==> src/rtl/regfile_wb_scheduler.sv <==
// Write-back scheduler for a single-write-port register file: arbitrates ALU and load
// write-backs through a 1-entry hold buffer and tracks in-flight writes in a busy scoreboard.
module regfile_wb_scheduler #(
   parameter int unsigned NUM_REGS   = 16,
   parameter int unsigned REG_ADDR_W = 4,
   parameter int unsigned DATA_W     = 32
) (
   input  logic                  i_clk,
   input  logic                  i_rst_n,
   input  logic                  i_alu_wb_valid,
   input  logic [REG_ADDR_W-1:0] i_alu_wb_reg,
   input  logic [DATA_W-1:0]     i_alu_wb_data,
   output logic                  o_alu_wb_ready_c,
   input  logic                  i_mem_wb_valid,
   input  logic [REG_ADDR_W-1:0] i_mem_wb_reg,
   input  logic [DATA_W-1:0]     i_mem_wb_data,
   output logic                  o_mem_wb_ready_c,
   input  logic                  i_issue_valid,
   input  logic [REG_ADDR_W-1:0] i_issue_rs,
   input  logic [REG_ADDR_W-1:0] i_issue_rt,
   input  logic [REG_ADDR_W-1:0] i_issue_rd,
   input  logic                  i_issue_writes_reg,
   output logic                  o_issue_stall_c,
   output logic                  o_write_reg,
   output logic [REG_ADDR_W-1:0] o_rwrite,
   output logic [DATA_W-1:0]     o_write_data,
   output logic [NUM_REGS-1:0]   o_busy_vector,
   output logic                  o_collision_err
);

   logic                  r_hold_valid;
   logic [REG_ADDR_W-1:0] r_hold_reg;
   logic [DATA_W-1:0]     r_hold_data;
   logic                  r_rr_ptr;
   logic                  r_write_reg;
   logic [REG_ADDR_W-1:0] r_rwrite;
   logic [DATA_W-1:0]     r_write_data;
   logic [NUM_REGS-1:0]   r_busy;
   logic                  r_collision;

   logic                  w_alu_rdy, w_mem_rdy, w_alu_acc, w_mem_acc;
   logic                  w_port_valid;
   logic [REG_ADDR_W-1:0] w_port_reg;
   logic [DATA_W-1:0]     w_port_data;
   logic                  w_hold_valid_nxt;
   logic [REG_ADDR_W-1:0] w_hold_reg_nxt;
   logic [DATA_W-1:0]     w_hold_data_nxt;
   logic                  w_rr_nxt;
   logic                  w_stall;
   logic [NUM_REGS-1:0]   w_busy_nxt;

   // With the hold occupied only one newcomer fits; round-robin breaks ties
   always_comb begin
      w_alu_rdy = 1'b1;
      w_mem_rdy = 1'b1;
      w_rr_nxt  = r_rr_ptr;
      if (r_hold_valid) begin
         w_alu_rdy = i_alu_wb_valid & (~i_mem_wb_valid | ~r_rr_ptr);
         w_mem_rdy = i_mem_wb_valid & (~i_alu_wb_valid | r_rr_ptr);
         if (i_alu_wb_valid & i_mem_wb_valid) w_rr_nxt = ~r_rr_ptr;
      end
   end

   assign w_alu_acc = i_alu_wb_valid & w_alu_rdy;
   assign w_mem_acc = i_mem_wb_valid & w_mem_rdy;

   // Port priority hold > MEM > ALU; any accepted request not taking the port lands in the hold
   always_comb begin
      w_port_valid     = 1'b0;
      w_port_reg       = r_rwrite;
      w_port_data      = r_write_data;
      w_hold_valid_nxt = 1'b0;
      w_hold_reg_nxt   = r_hold_reg;
      w_hold_data_nxt  = r_hold_data;
      if (r_hold_valid) begin
         w_port_valid = 1'b1;
         w_port_reg   = r_hold_reg;
         w_port_data  = r_hold_data;
         if (w_mem_acc) begin
            w_hold_valid_nxt = 1'b1;
            w_hold_reg_nxt   = i_mem_wb_reg;
            w_hold_data_nxt  = i_mem_wb_data;
         end else if (w_alu_acc) begin
            w_hold_valid_nxt = 1'b1;
            w_hold_reg_nxt   = i_alu_wb_reg;
            w_hold_data_nxt  = i_alu_wb_data;
         end
      end else if (w_mem_acc) begin
         w_port_valid = 1'b1;
         w_port_reg   = i_mem_wb_reg;
         w_port_data  = i_mem_wb_data;
         if (w_alu_acc) begin
            w_hold_valid_nxt = 1'b1;
            w_hold_reg_nxt   = i_alu_wb_reg;
            w_hold_data_nxt  = i_alu_wb_data;
         end
      end else if (w_alu_acc) begin
         w_port_valid = 1'b1;
         w_port_reg   = i_alu_wb_reg;
         w_port_data  = i_alu_wb_data;
      end
   end

   assign w_stall = i_issue_valid & (r_busy[i_issue_rs] | r_busy[i_issue_rt] |
                                     (i_issue_writes_reg & r_busy[i_issue_rd]));

   // Clear on commit first so a same-register set takes precedence
   always_comb begin
      w_busy_nxt = r_busy;
      if (r_write_reg) w_busy_nxt[r_rwrite] = 1'b0;
      if (i_issue_valid & ~w_stall & i_issue_writes_reg) w_busy_nxt[i_issue_rd] = 1'b1;
   end

   always_ff @(posedge i_clk or negedge i_rst_n) begin
      if (!i_rst_n) begin
         r_hold_valid <= 1'b0;
         r_hold_reg   <= '0;
         r_hold_data  <= '0;
         r_rr_ptr     <= 1'b0;
         r_write_reg  <= 1'b0;
         r_rwrite     <= '0;
         r_write_data <= '0;
         r_busy       <= '0;
         r_collision  <= 1'b0;
      end else begin
         r_hold_valid <= w_hold_valid_nxt;
         r_hold_reg   <= w_hold_reg_nxt;
         r_hold_data  <= w_hold_data_nxt;
         r_rr_ptr     <= w_rr_nxt;
         r_write_reg  <= w_port_valid;
         r_rwrite     <= w_port_reg;
         r_write_data <= w_port_data;
         r_busy       <= w_busy_nxt;
         if (w_alu_acc & w_mem_acc & (i_alu_wb_reg == i_mem_wb_reg)) r_collision <= 1'b1;
      end
   end

   assign o_alu_wb_ready_c = w_alu_rdy;
   assign o_mem_wb_ready_c = w_mem_rdy;
   assign o_issue_stall_c  = w_stall;
   assign o_write_reg      = r_write_reg;
   assign o_rwrite         = r_rwrite;
   assign o_write_data     = r_write_data;
   assign o_busy_vector    = r_busy;
   assign o_collision_err  = r_collision;

endmodule
==> config.mk <==
export PLATFORM = ihp-sg13g2
export DESIGN_NAME = regfile_wb_scheduler
export DESIGN_NICKNAME = d
export VERILOG_FILES = /design/src/rtl/regfile_wb_scheduler.sv
export SDC_FILE = /design/constraint.sdc
export NUM_CORES = 1
export LEC_CHECK = 0
export ABC_AREA = 1
export ABC_CLOCK_PERIOD_IN_PS = 1800
export BUFFER_PORTS_ARGS = -buffer_cell sg13g2_buf_2
export CORE_MARGIN = 25
export CORE_UTILIZATION = 40
export DETAILED_ROUTE_END_ITERATION = 8
export GPL_TIMING_DRIVEN = 0
export SETUP_SLACK_MARGIN = 0.5
export SKIP_CTS_REPAIR_TIMING = 1
export SKIP_LAST_GASP = 1
export SLEW_MARGIN = 15
export SYNTH_ARGS = -nofsm -noshare
export SYNTH_HDL_FRONTEND = slang
export SYNTH_SLANG_ARGS = --single-unit
==> constraint.sdc <==
create_clock -name i_clk -period 1.8 [get_ports i_clk]
set_input_delay 0.45 -clock i_clk [delete_from_list [all_inputs] [get_ports i_clk]]
set_output_delay 0.45 -clock i_clk [all_outputs]
set_load 0.05 [all_outputs]
==> flow_metrics.tcl, run 1 <==
set metrics [dict create \
    outcome "complete, but fails checks" \
    violations "fanout limit, setup timing" \
    taps 0 \
    top_layer "Metal5" \
    maxCapViolCount 0 \
    synth.distinct_cells 27 \
    crit_arrival_ns 1.36 \
    p_leak_nw 760 \
    worst_setup_path_start_kind "primary input" \
    drc 0 \
    grt_pass1_wl_mm 43.8 \
    p_clk_share_pct 24.8 \
    seqPwrFrac_pct 46.5 \
    cellInternalPower_mw 5.61 \
    cts_buffer_depth 2 \
    placed_cell_area_um2 11800 \
    gp_congestion 0.548 \
    post_drt_wl_per_cell_um 32.0 \
    switching_power_mw 2.34 \
    crit_top_cell "nor2_2" \
    tightest_slew_ns 0.293 \
    drv_fanout 1 \
    final_core_util_pct 56.8 \
    first_pass_iters 7 \
    htreeDepth 4 \
    crit_chain "buf_8, inv_4, nor2_2, nand2_2, nand2_1, nor2_2, nor2_2, nor2_2, nand2_2, nand2_2, buf_8, a21oi_2, buf_8" \
    portBuffers 144 \
    synth-seq-cells 92 \
    worstHoldEndpoint "o_collision_err" \
    cts-root-buf "buf_8" \
    metal3_wirelength_mm 13.2 \
    syn_avg_cell_area_um2 14.2 \
    slowest_delay_ns 0.14 \
    syn_to_final_growth_pct 38.6 \
    syn_inst 704 \
    groute.usage.overall_pct 9.12 \
    drtIter0Drc 622 \
    path_class "primary input to primary output" \
    avgViaCountPerCell 6.45 \
    grt_overflow 0 \
    slew-limit-headroom_pct 88.3 \
    routed-wl-metal4_mm 1.73 \
    core-area_um2 24300 \
    power_mw 7.96 \
    wl_metal2_mm 15.9 \
    slew_violations 0 \
    p_per_area_nw_per_um2 576 \
    start_util_pct 41.0 \
    max_freq_mhz 552 \
    nNetsFinal 1051 \
    via_count 6210 \
    hp-start "o_collision_err" \
    r2r_end "o_write_data[5]" \
    reg2reg_slack_ns 0.38 \
    ant_nets 0 \
    die-area_um2 43200 \
    crit_fanout 5 \
    hold_path_class "flip-flop to flip-flop" \
    setup_violations 1 \
    rsz0062_at_grt "yes" \
    hold_path_depth 1 \
    clock_latency_ns 0.31 \
    cts_tree "done" \
    ys_seq_area_share_pct 45.2 \
    critPathSlowestCell "nor2_2" \
    clk_pin_slew_ns 0.03 \
    clkSinkCount 92 \
    end_kind "primary output" \
    cts_made_buffers 17 \
    synth_area_um2 9970 \
    dp_hpwl_mm 23.5 \
    dieHeight_um 208 \
    fin_ws_ns -0.0120 \
    reg2reg_depth 13 \
    grt_start_max_net_pins 17 \
    antenna_found_initial 0 \
    routed_wl_mm 30.8 \
    skew_ns 0.0139 \
    finish.instance_area_um2 13800 \
    yosys_warnings 1 \
    diodes 0 \
    fillers 1369 \
    rows 41 \
    period_share_pct 101 \
    final_hold_viol_count 0 \
    die_x_um 208 \
    switching_share_pct 29.5 \
    grt_pass1_vias 6069 \
    place_ws_ns -0.332 \
    period_minus_slack_ns 1.81 \
    worst_path_dominant_cell_family "simple AND/OR/NAND/NOR gates" \
    cp.buffers_inverters 4 \
    timing.rr.start "r_rr_ptr" \
    crit_required_ns 1.35 \
    pin_count 147 \
    vdd_drop_max_mv 11.5 \
    synthesis.nets 794 \
    post_route_cells_drive_above_1_share_pct 35.9 \
    holdWs_ns 0.279 \
    pwr-share-comb_pct 28.6 \
]
## cell families after synthesis
family,after synthesis,synth area share [%]
AND/OR/NAND/NOR,315,26.1
AO/OA/AOI/OAI,207,19.6
flip-flops,92,45.2
buffers and inverters,85,8.34
XOR/XNOR,5,0.728
## power by group through the flow
stage / logic (mW) / registers, mW / clock network [mW]
finish: 2.28 / 3.70 / 1.97
global route: 2.45 / 3.75 / 2.07
CTS: 1.96 / 3.66 / 1.99
detailed placement: 1.96 / 3.68 / 0
global placement: 1.87 / 3.68 / 0
floorplan: 0.770 / 4.09 / 0
## synth_stat cells
library cell	number	area share (%)
a21oi_1	108	9.8
a21o_1	1	0.13
o21ai_1	58	5.3
buf_1	26	1.9
inv_4	1	0.11
and2_1	4	0.36
inv_2	4	0.29
inv_16	1	0.35
dfrbpq_1	92	45
nand2_1	128	9.3
nor2b_2	2	0.25
nand3_1	57	5.2
a22oi_1	40	4.4
buf_16	2	0.91
nand4_1	17	1.9
nor4_1	1	0.11
nand2b_1	3	0.27
inv_1	30	1.6
buf_2	10	0.91
buf_4	4	0.58
xor2_1	5	0.73
nor2_2	8	0.87
nand2_2	23	2.5
nand3b_1	1	0.13
nor2b_1	5	0.46
buf_8	7	1.7
nor2_1	66	4.8
## stage by stage
stage	TNS [ns]	instances
CTS	-0.654	933
floorplan	0	704
global placement	-6.42	848
finish	-0.0120	963
detailed placement	-8.65	912
global route	-0.114	963
## final cells by class
| cell class | count | area, um2 | share of cell area (%) |
|---|---|---|---|
| multi-input cells | 527 | 4870 | 35.2 |
| flip-flops and latches | 92 | 4530 | 32.8 |
| repair buffers | 238 | 2700 | 19.6 |
| clock buffers | 17 | 749 | 5.42 |
| plain buffers | 49 | 686 | 4.96 |
| inverters | 36 | 254 | 1.84 |
| clock inverters | 4 | 21.8 | 0.158 |
## placed cells by master (no fill, tap or decap), drive strengths merged
master | synthesis | routed
buf | 49 | 304
nand2 | 151 | 151
a21oi | 108 | 108
dfrbpq | 92 | 92
nor2 | 74 | 74
o21ai | 58 | 58
nand3 | 57 | 57
a22oi | 40 | 40
inv | 36 | 40
nand4 | 17 | 17
nor2b | 7 | 7
xor2 | 5 | 5
and2 | 4 | 4
nand2b | 3 | 3
a21o | 1 | 1
nand3b | 1 | 1
nor4 | 1 | 1
## how the worst max path moves through the flow
stage / slack [ns] / from / cells after the start / to
3_5_place_dp: -0.33 / i_issue_rt[2] / 13 / o_issue_stall_c
5_1_grt: -0.06 / i_issue_rd[0] / 13 / o_issue_stall_c
6_report: -0.01 / i_issue_rd[0] / 13 / o_issue_stall_c
3_3_place_gp: -0.11 / i_rst_n / 1 / o_collision_err
4_1_cts: -0.33 / i_issue_rt[2] / 13 / o_issue_stall_c
2_1_floorplan: 0.09 / i_issue_rd[1] / 11 / o_issue_stall_c
## metal layers
layer / up-vias / global-route usage (%)
Metal5: - / 0
Metal4: 2 / 0.310
Metal3: 255 / 14.0
Metal2: 2951 / 23.2
Metal1: 3002 / -
Note: power is estimated with default switching activity, not from simulation.
==> inputs of run 2 (changes only) <==
--- a/config.mk
+++ b/config.mk
@@ -12,6 +12,7 @@
 export CORE_UTILIZATION = 40
 export DETAILED_ROUTE_END_ITERATION = 8
 export GPL_TIMING_DRIVEN = 0
+export RECOVER_POWER = 50
 export SETUP_SLACK_MARGIN = 0.5
 export SKIP_CTS_REPAIR_TIMING = 1
 export SKIP_LAST_GASP = 1
==> run 2 against run 1 <==
The run still ends with fanout limit, setup timing unresolved. Wire length about the same. Maximum frequency about the same. Sequential power barely moved. Core utilization is 0.21 points lower. Clock power about the same. Combinational power barely moved. Worst hold slack worse by 0.0028 ns. Count of clock-buffer cells in the layout unchanged. Non-clock buffer count unchanged. Sequential share of layout area rose by 0.12 points. Power fell by 0.36%. Clock skew hardly changed.
==> flow_metrics.tcl, run 2 (same netlist as run 1, synthesis figures left out) <==
set metrics [dict create \
    pin_count 147 \
    taps 0 \
    p_per_area_nw_per_um2 576 \
    avgViaCountPerCell 6.47 \
    crit_fanout 5 \
    final_cell_mix "buf_2 (137), nand2_1 (110), buf_1 (93)" \
    crit_required_ns 1.35 \
    wl_metal2_mm 15.9 \
    reg2reg_slack_ns 0.38 \
    post_route_cells_drive_above_1_share_pct 33.1 \
    skew_ns 0.0140 \
    grt_pass1_wl_mm 43.8 \
    syn_to_final_growth_pct 38.1 \
    maxCapViolCount 0 \
    worst_setup_path_start_kind "primary input" \
    tightest_slew_ns 0.289 \
    antenna_found_initial 0 \
    p_leak_nw 761 \
    path_class "primary input to primary output" \
    groute.usage.overall_pct 9.12 \
    start_util_pct 41.0 \
    grt_start_max_net_pins 17 \
    core-area_um2 24300 \
    fillers 1378 \
    outcome "complete, but fails checks" \
    post_drt_wl_per_cell_um 32.0 \
    diodes 0 \
    max_freq_mhz 552 \
    rows 41 \
    top_layer "Metal5" \
    setup_tns_ns -0.0127 \
    portBuffers 144 \
    holdWs_ns 0.277 \
    drv_fanout 1 \
    crit_end "o_issue_stall_c" \
    fin_ws_ns -0.0127 \
    violations "fanout limit, setup timing" \
    routed_wl_mm 30.8 \
    first_pass_iters 5 \
    clkSinkCount 92 \
    power_mw 7.93 \
    nNetsFinal 1051 \
    dieHeight_um 208 \
    slew_violations 0 \
    dp_hpwl_mm 23.5 \
    crit_arrival_ns 1.36 \
    placed_cell_area_um2 11800 \
    via_count 6229 \
    cts_tree "done" \
    end_kind "primary output" \
    startpoint "i_issue_rd[0]" \
    rsz0062_at_grt "yes" \
    hold_path_class "flip-flop to flip-flop" \
    vdd_drop_max_mv 11.5 \
    grt_pass1_vias 6069 \
    gp_congestion 0.548 \
    die_x_um 208 \
    final_core_util_pct 56.6 \
    routed-wl-metal4_mm 1.74 \
    timing.rr.start "r_rr_ptr" \
    clk_pin_slew_ns 0.03 \
    slew-limit-headroom_pct 88.5 \
    metal3_wirelength_mm 13.1 \
    die-area_um2 43200 \
    cts_buffer_depth 2 \
    period_share_pct 101 \
    mostFrequentLayoutCell "buf_2" \
    finish.instance_area_um2 13800 \
    cts_made_buffers 17 \
    drc 0 \
    htreeDepth 4 \
    setup_violations 1 \
    grt_overflow 0 \
    cts-root-buf "buf_8" \
    clock_latency_ns 0.31 \
    period_minus_slack_ns 1.81 \
    r2r_end "o_write_data[5]" \
    final_hold_viol_count 0 \
    reg2reg_depth 13 \
    drtIter0Drc 534 \
    ant_nets 0 \
]
==> run 2: changes by cell type in the layout (fill, tap and decap cells not counted) <==
cell     change
buf_1       +26
buf_2       -26
nand2_1      +1
nand2_2      -1
==> run 2: per-stage QoR <==
step,setup slack (ns),instances
3_5_place_dp,-0.332,912
3_3_place_gp,-0.113,848
4_1_cts,-0.335,933
2_1_floorplan,0.0949,704
6_report,-0.0127,963
5_1_grt,-0.0584,963
==> run 2: cell type report <==
cell class	count	area [um2]	share of cell area (%)
buffer	49	686	4.98
clock buffer	17	749	5.44
clock inverter	4	21.8	0.158
inverter	36	254	1.85
multi-input combinational	527	4860	35.3
sequential	92	4530	32.9
timing repair buffer	238	2660	19.3
==> run 2: critical path, stage by stage <==
cell and delay, ns:
buf_8 0.06, inv_4 0.03, nor2_2 0.14, nand2_2 0.08
nand2_1 0.05, nor2_2 0.04, nor2_2 0.06, nor2_2 0.05
nand2_2 0.04, nand2_2 0.08, buf_8 0.09, a21oi_2 0.09
buf_8 0.11
==> run 2: metal layers <==
layer	global-route usage [%]	up-vias
Metal1	-	3000
Metal2	23.2	2952
Metal3	14.0	275
Metal4	0.310	2
Metal5	0	-
==> run 2: how the worst min path moves through the flow <==
stage | start | endpoint | slack [ns] | cells after the start
2_1_floorplan | r_rr_ptr | r_rr_ptr | 0.27 | 1
3_3_place_gp | o_collision_err | o_collision_err | 0.27 | 1
3_5_place_dp | o_collision_err | o_collision_err | 0.28 | 1
4_1_cts | o_collision_err | o_collision_err | 0.28 | 1
5_1_grt | o_collision_err | o_collision_err | 0.29 | 1
6_report | o_collision_err | o_collision_err | 0.28 | 1
==> run 2: where the power goes <==
group | internal, mW | switching, mW
Clock | 1.34 | 0.636
Sequential | 3.41 | 0.293
Combinational | 0.839 | 1.41
==> inputs of run 3 (changes only) <==
--- a/config.mk
+++ b/config.mk
@@ -8,6 +8,7 @@
 export ABC_AREA = 1
 export ABC_CLOCK_PERIOD_IN_PS = 1800
 export BUFFER_PORTS_ARGS = -buffer_cell sg13g2_buf_2
+export CORE_ASPECT_RATIO = 0.6
 export CORE_MARGIN = 25
 export CORE_UTILIZATION = 40
 export DETAILED_ROUTE_END_ITERATION = 8
==> run 3 against run 2 <==
The run still ends with fanout limit, setup timing unresolved. Sequential power barely moved. Combinational power rose by 2%. Sequential share of layout area fell by 0.55 points. Core utilization rose by 2.0 points. Critical endpoint unchanged. Final area rose by 1.3%. Worst hold slack improved by 0.010 ns. Highest routed layer unchanged. First-iteration DRC count fell by 26%. Clock power barely moved. Via count fell by 3.1%. Largest cell class unchanged. Wire length rose by 3.9%. Critical path depth fell by 1. Non-clock buffer count fell by 3.
==> flow_metrics.tcl, run 3 (same netlist as run 1, synthesis figures left out) <==
set metrics [dict create \
    cts-root-buf "buf_8" \
    busiest_layer "Metal2" \
    tightest_slew_ns 0.315 \
    maxCapViolCount 0 \
    portBuffers 144 \
    crit_fanout 8 \
    diodes 0 \
    crit_required_ns 1.35 \
    worst_setup_path_start_kind "primary input" \
    post_route_cells_drive_above_1_share_pct 37.5 \
    p_leak_nw 724 \
    crit_top_cell "buf_16" \
    violations "fanout limit, setup timing" \
    dieHeight_um 172 \
    timing.rr.start "r_rr_ptr" \
    crit_chain "buf_16, buf_16, buf_16, nor2_2, nand3b_1, nand3_1, nand3_1, nand2_2, nor2_2, buf_8, a21oi_2, buf_8" \
    startpoint "i_issue_rs[2]" \
    metal4_usage_pct 0.194 \
    final_core_util_pct 58.6 \
    start_util_pct 41.9 \
    final_hold_viol_count 0 \
    nNetsFinal 1048 \
    slew-limit-headroom_pct 87.4 \
    clkSinkCount 92 \
    clock_latency_ns 0.30 \
    core-area_um2 23800 \
    slew_violations 0 \
    switching_share_pct 30.0 \
    die-area_um2 43700 \
    cts_made_buffers 17 \
    via_count 6034 \
    die_x_um 254 \
    dp_cells 911 \
    post_drt_wl_per_cell_um 33.3 \
    drv_fanout 1 \
    clk_pin_slew_ns 0.03 \
    pwr-share-comb_pct 28.8 \
    rows 31 \
    grt_overflow 0 \
    pin_count 147 \
    grt_start_max_net_pins 17 \
    grt_pass1_wl_mm 44.5 \
    drtIter0Drc 395 \
    syn_to_final_growth_pct 39.9 \
    seqPwrFrac_pct 46.3 \
    power_mw 7.99 \
    cts_buffer_depth 2 \
    routed-wl-metal4_mm 1.13 \
    critPathSlowestCell "nor2_2" \
    cp.buffers_inverters 5 \
    skew_ns 0.00452 \
    period_minus_slack_ns 1.89 \
    max_freq_mhz 529 \
    routed_wl_mm 32.0 \
    setup_violations 2 \
    avgViaCountPerCell 6.29 \
    dp_hpwl_mm 25.1 \
    groute.usage.overall_pct 9.16 \
    antenna_found_initial 0 \
    p_clk_share_pct 24.9 \
    taps 0 \
    cts_tree "done" \
    mostFrequentLayoutCell "buf_2" \
    gp_congestion 0.547 \
    metal3_usage_pct 17.0 \
    vdd_drop_max_mv 19.5 \
    slowest_delay_ns 0.16 \
    period_share_pct 105 \
    path_class "primary input to primary output" \
    switching_power_mw 2.40 \
    worst_path_dominant_cell_family "simple AND/OR/NAND/NOR gates" \
    end_kind "primary output" \
    fin_ws_ns -0.0899 \
    htreeDepth 4 \
    crit_arrival_ns 1.44 \
    p_per_area_nw_per_um2 573 \
    rsz0062_at_grt "yes" \
    instances_no_fill 960 \
    hp-start "o_write_data[16]" \
    place_ws_ns -0.332 \
    grt_pass1_vias 6204 \
    wl_metal2_mm 15.0 \
    grt_use_metal2_pct 19.8 \
    first_pass_iters 4 \
    cellInternalPower_mw 5.59 \
    drc 0 \
    final_cell_mix "buf_2 (164), nand2_1 (102), dfrbpq_1 (86)" \
    metal3_wirelength_mm 15.8 \
    hold_path_class "flip-flop to flip-flop" \
    outcome "complete, but fails checks" \
    ant_nets 0 \
]
==> run 3: cell count changes in the layout (fill, tap and decap cells not counted), sizes merged <==
cell	delta
buf	-3
==> run 3: worst paths after layout <==
path	to	slack, ns	cells past startpoint
max	o_issue_stall_c	-0.09	12
min	o_write_data[16]	0.29	2
max reg2reg	o_write_data[30]	0.36	14
min reg2reg	o_write_data[16]	0.29	2
max in group asynchronous	o_write_data[6]	0.47	5
min in group asynchronous	r_hold_data[7]	0.60	2
==> run 3: final cells by class <==
type                            instances  area, um2
Buffer                                 49        713
Clock buffer                           17        749
Clock inverter                          4       21.8
Fill cell                            1315       9840
Inverter                               36        250
Multi-Input combinational cell        527       4960
Sequential cell                        92       4520
Timing Repair Buffer                  235       2730
==> run 3: tightest hold or removal path: cells and delay by family (launching register included) <==
family / cells / cell delay, ns
DFF: 1 / 0.18
and+or+nand+nor: 1 / 0.04
AOI/OAI and AO/OA: 1 / 0.04
==> run 3: per-layer routing <==
layer	share of wire, %	vias to the layer above
Metal5	0.14	-
Metal3	49	183
Metal2	47	2858
Metal1	-	2987
Metal4	3.5	6
==> run 3: metrics by stage <==
step / hold slack, ns / setup TNS [ns] / area, um2
floorplan: 0.267 / 0 / 9980
global placement: 0.279 / -7.45 / 11300
detailed placement: 0.282 / -8.38 / 11700
CTS: 0.293 / -0.766 / 12500
global route: 0.301 / -0.259 / 13900
finish: 0.287 / -0.123 / 13900
==> run 3: power by group through the flow <==
| stage | registers [mW] | clock network (mW) | logic, mW |
|---|---|---|---|
| 2_1_floorplan | 4.09 | 0 | 0.770 |
| 4_1_cts | 3.68 | 2.00 | 1.97 |
| 6_report | 3.70 | 1.99 | 2.30 |
| 3_3_place_gp | 3.70 | 0 | 1.88 |
| 5_1_grt | 3.75 | 2.08 | 2.47 |
| 3_5_place_dp | 3.70 | 0 | 1.96 |
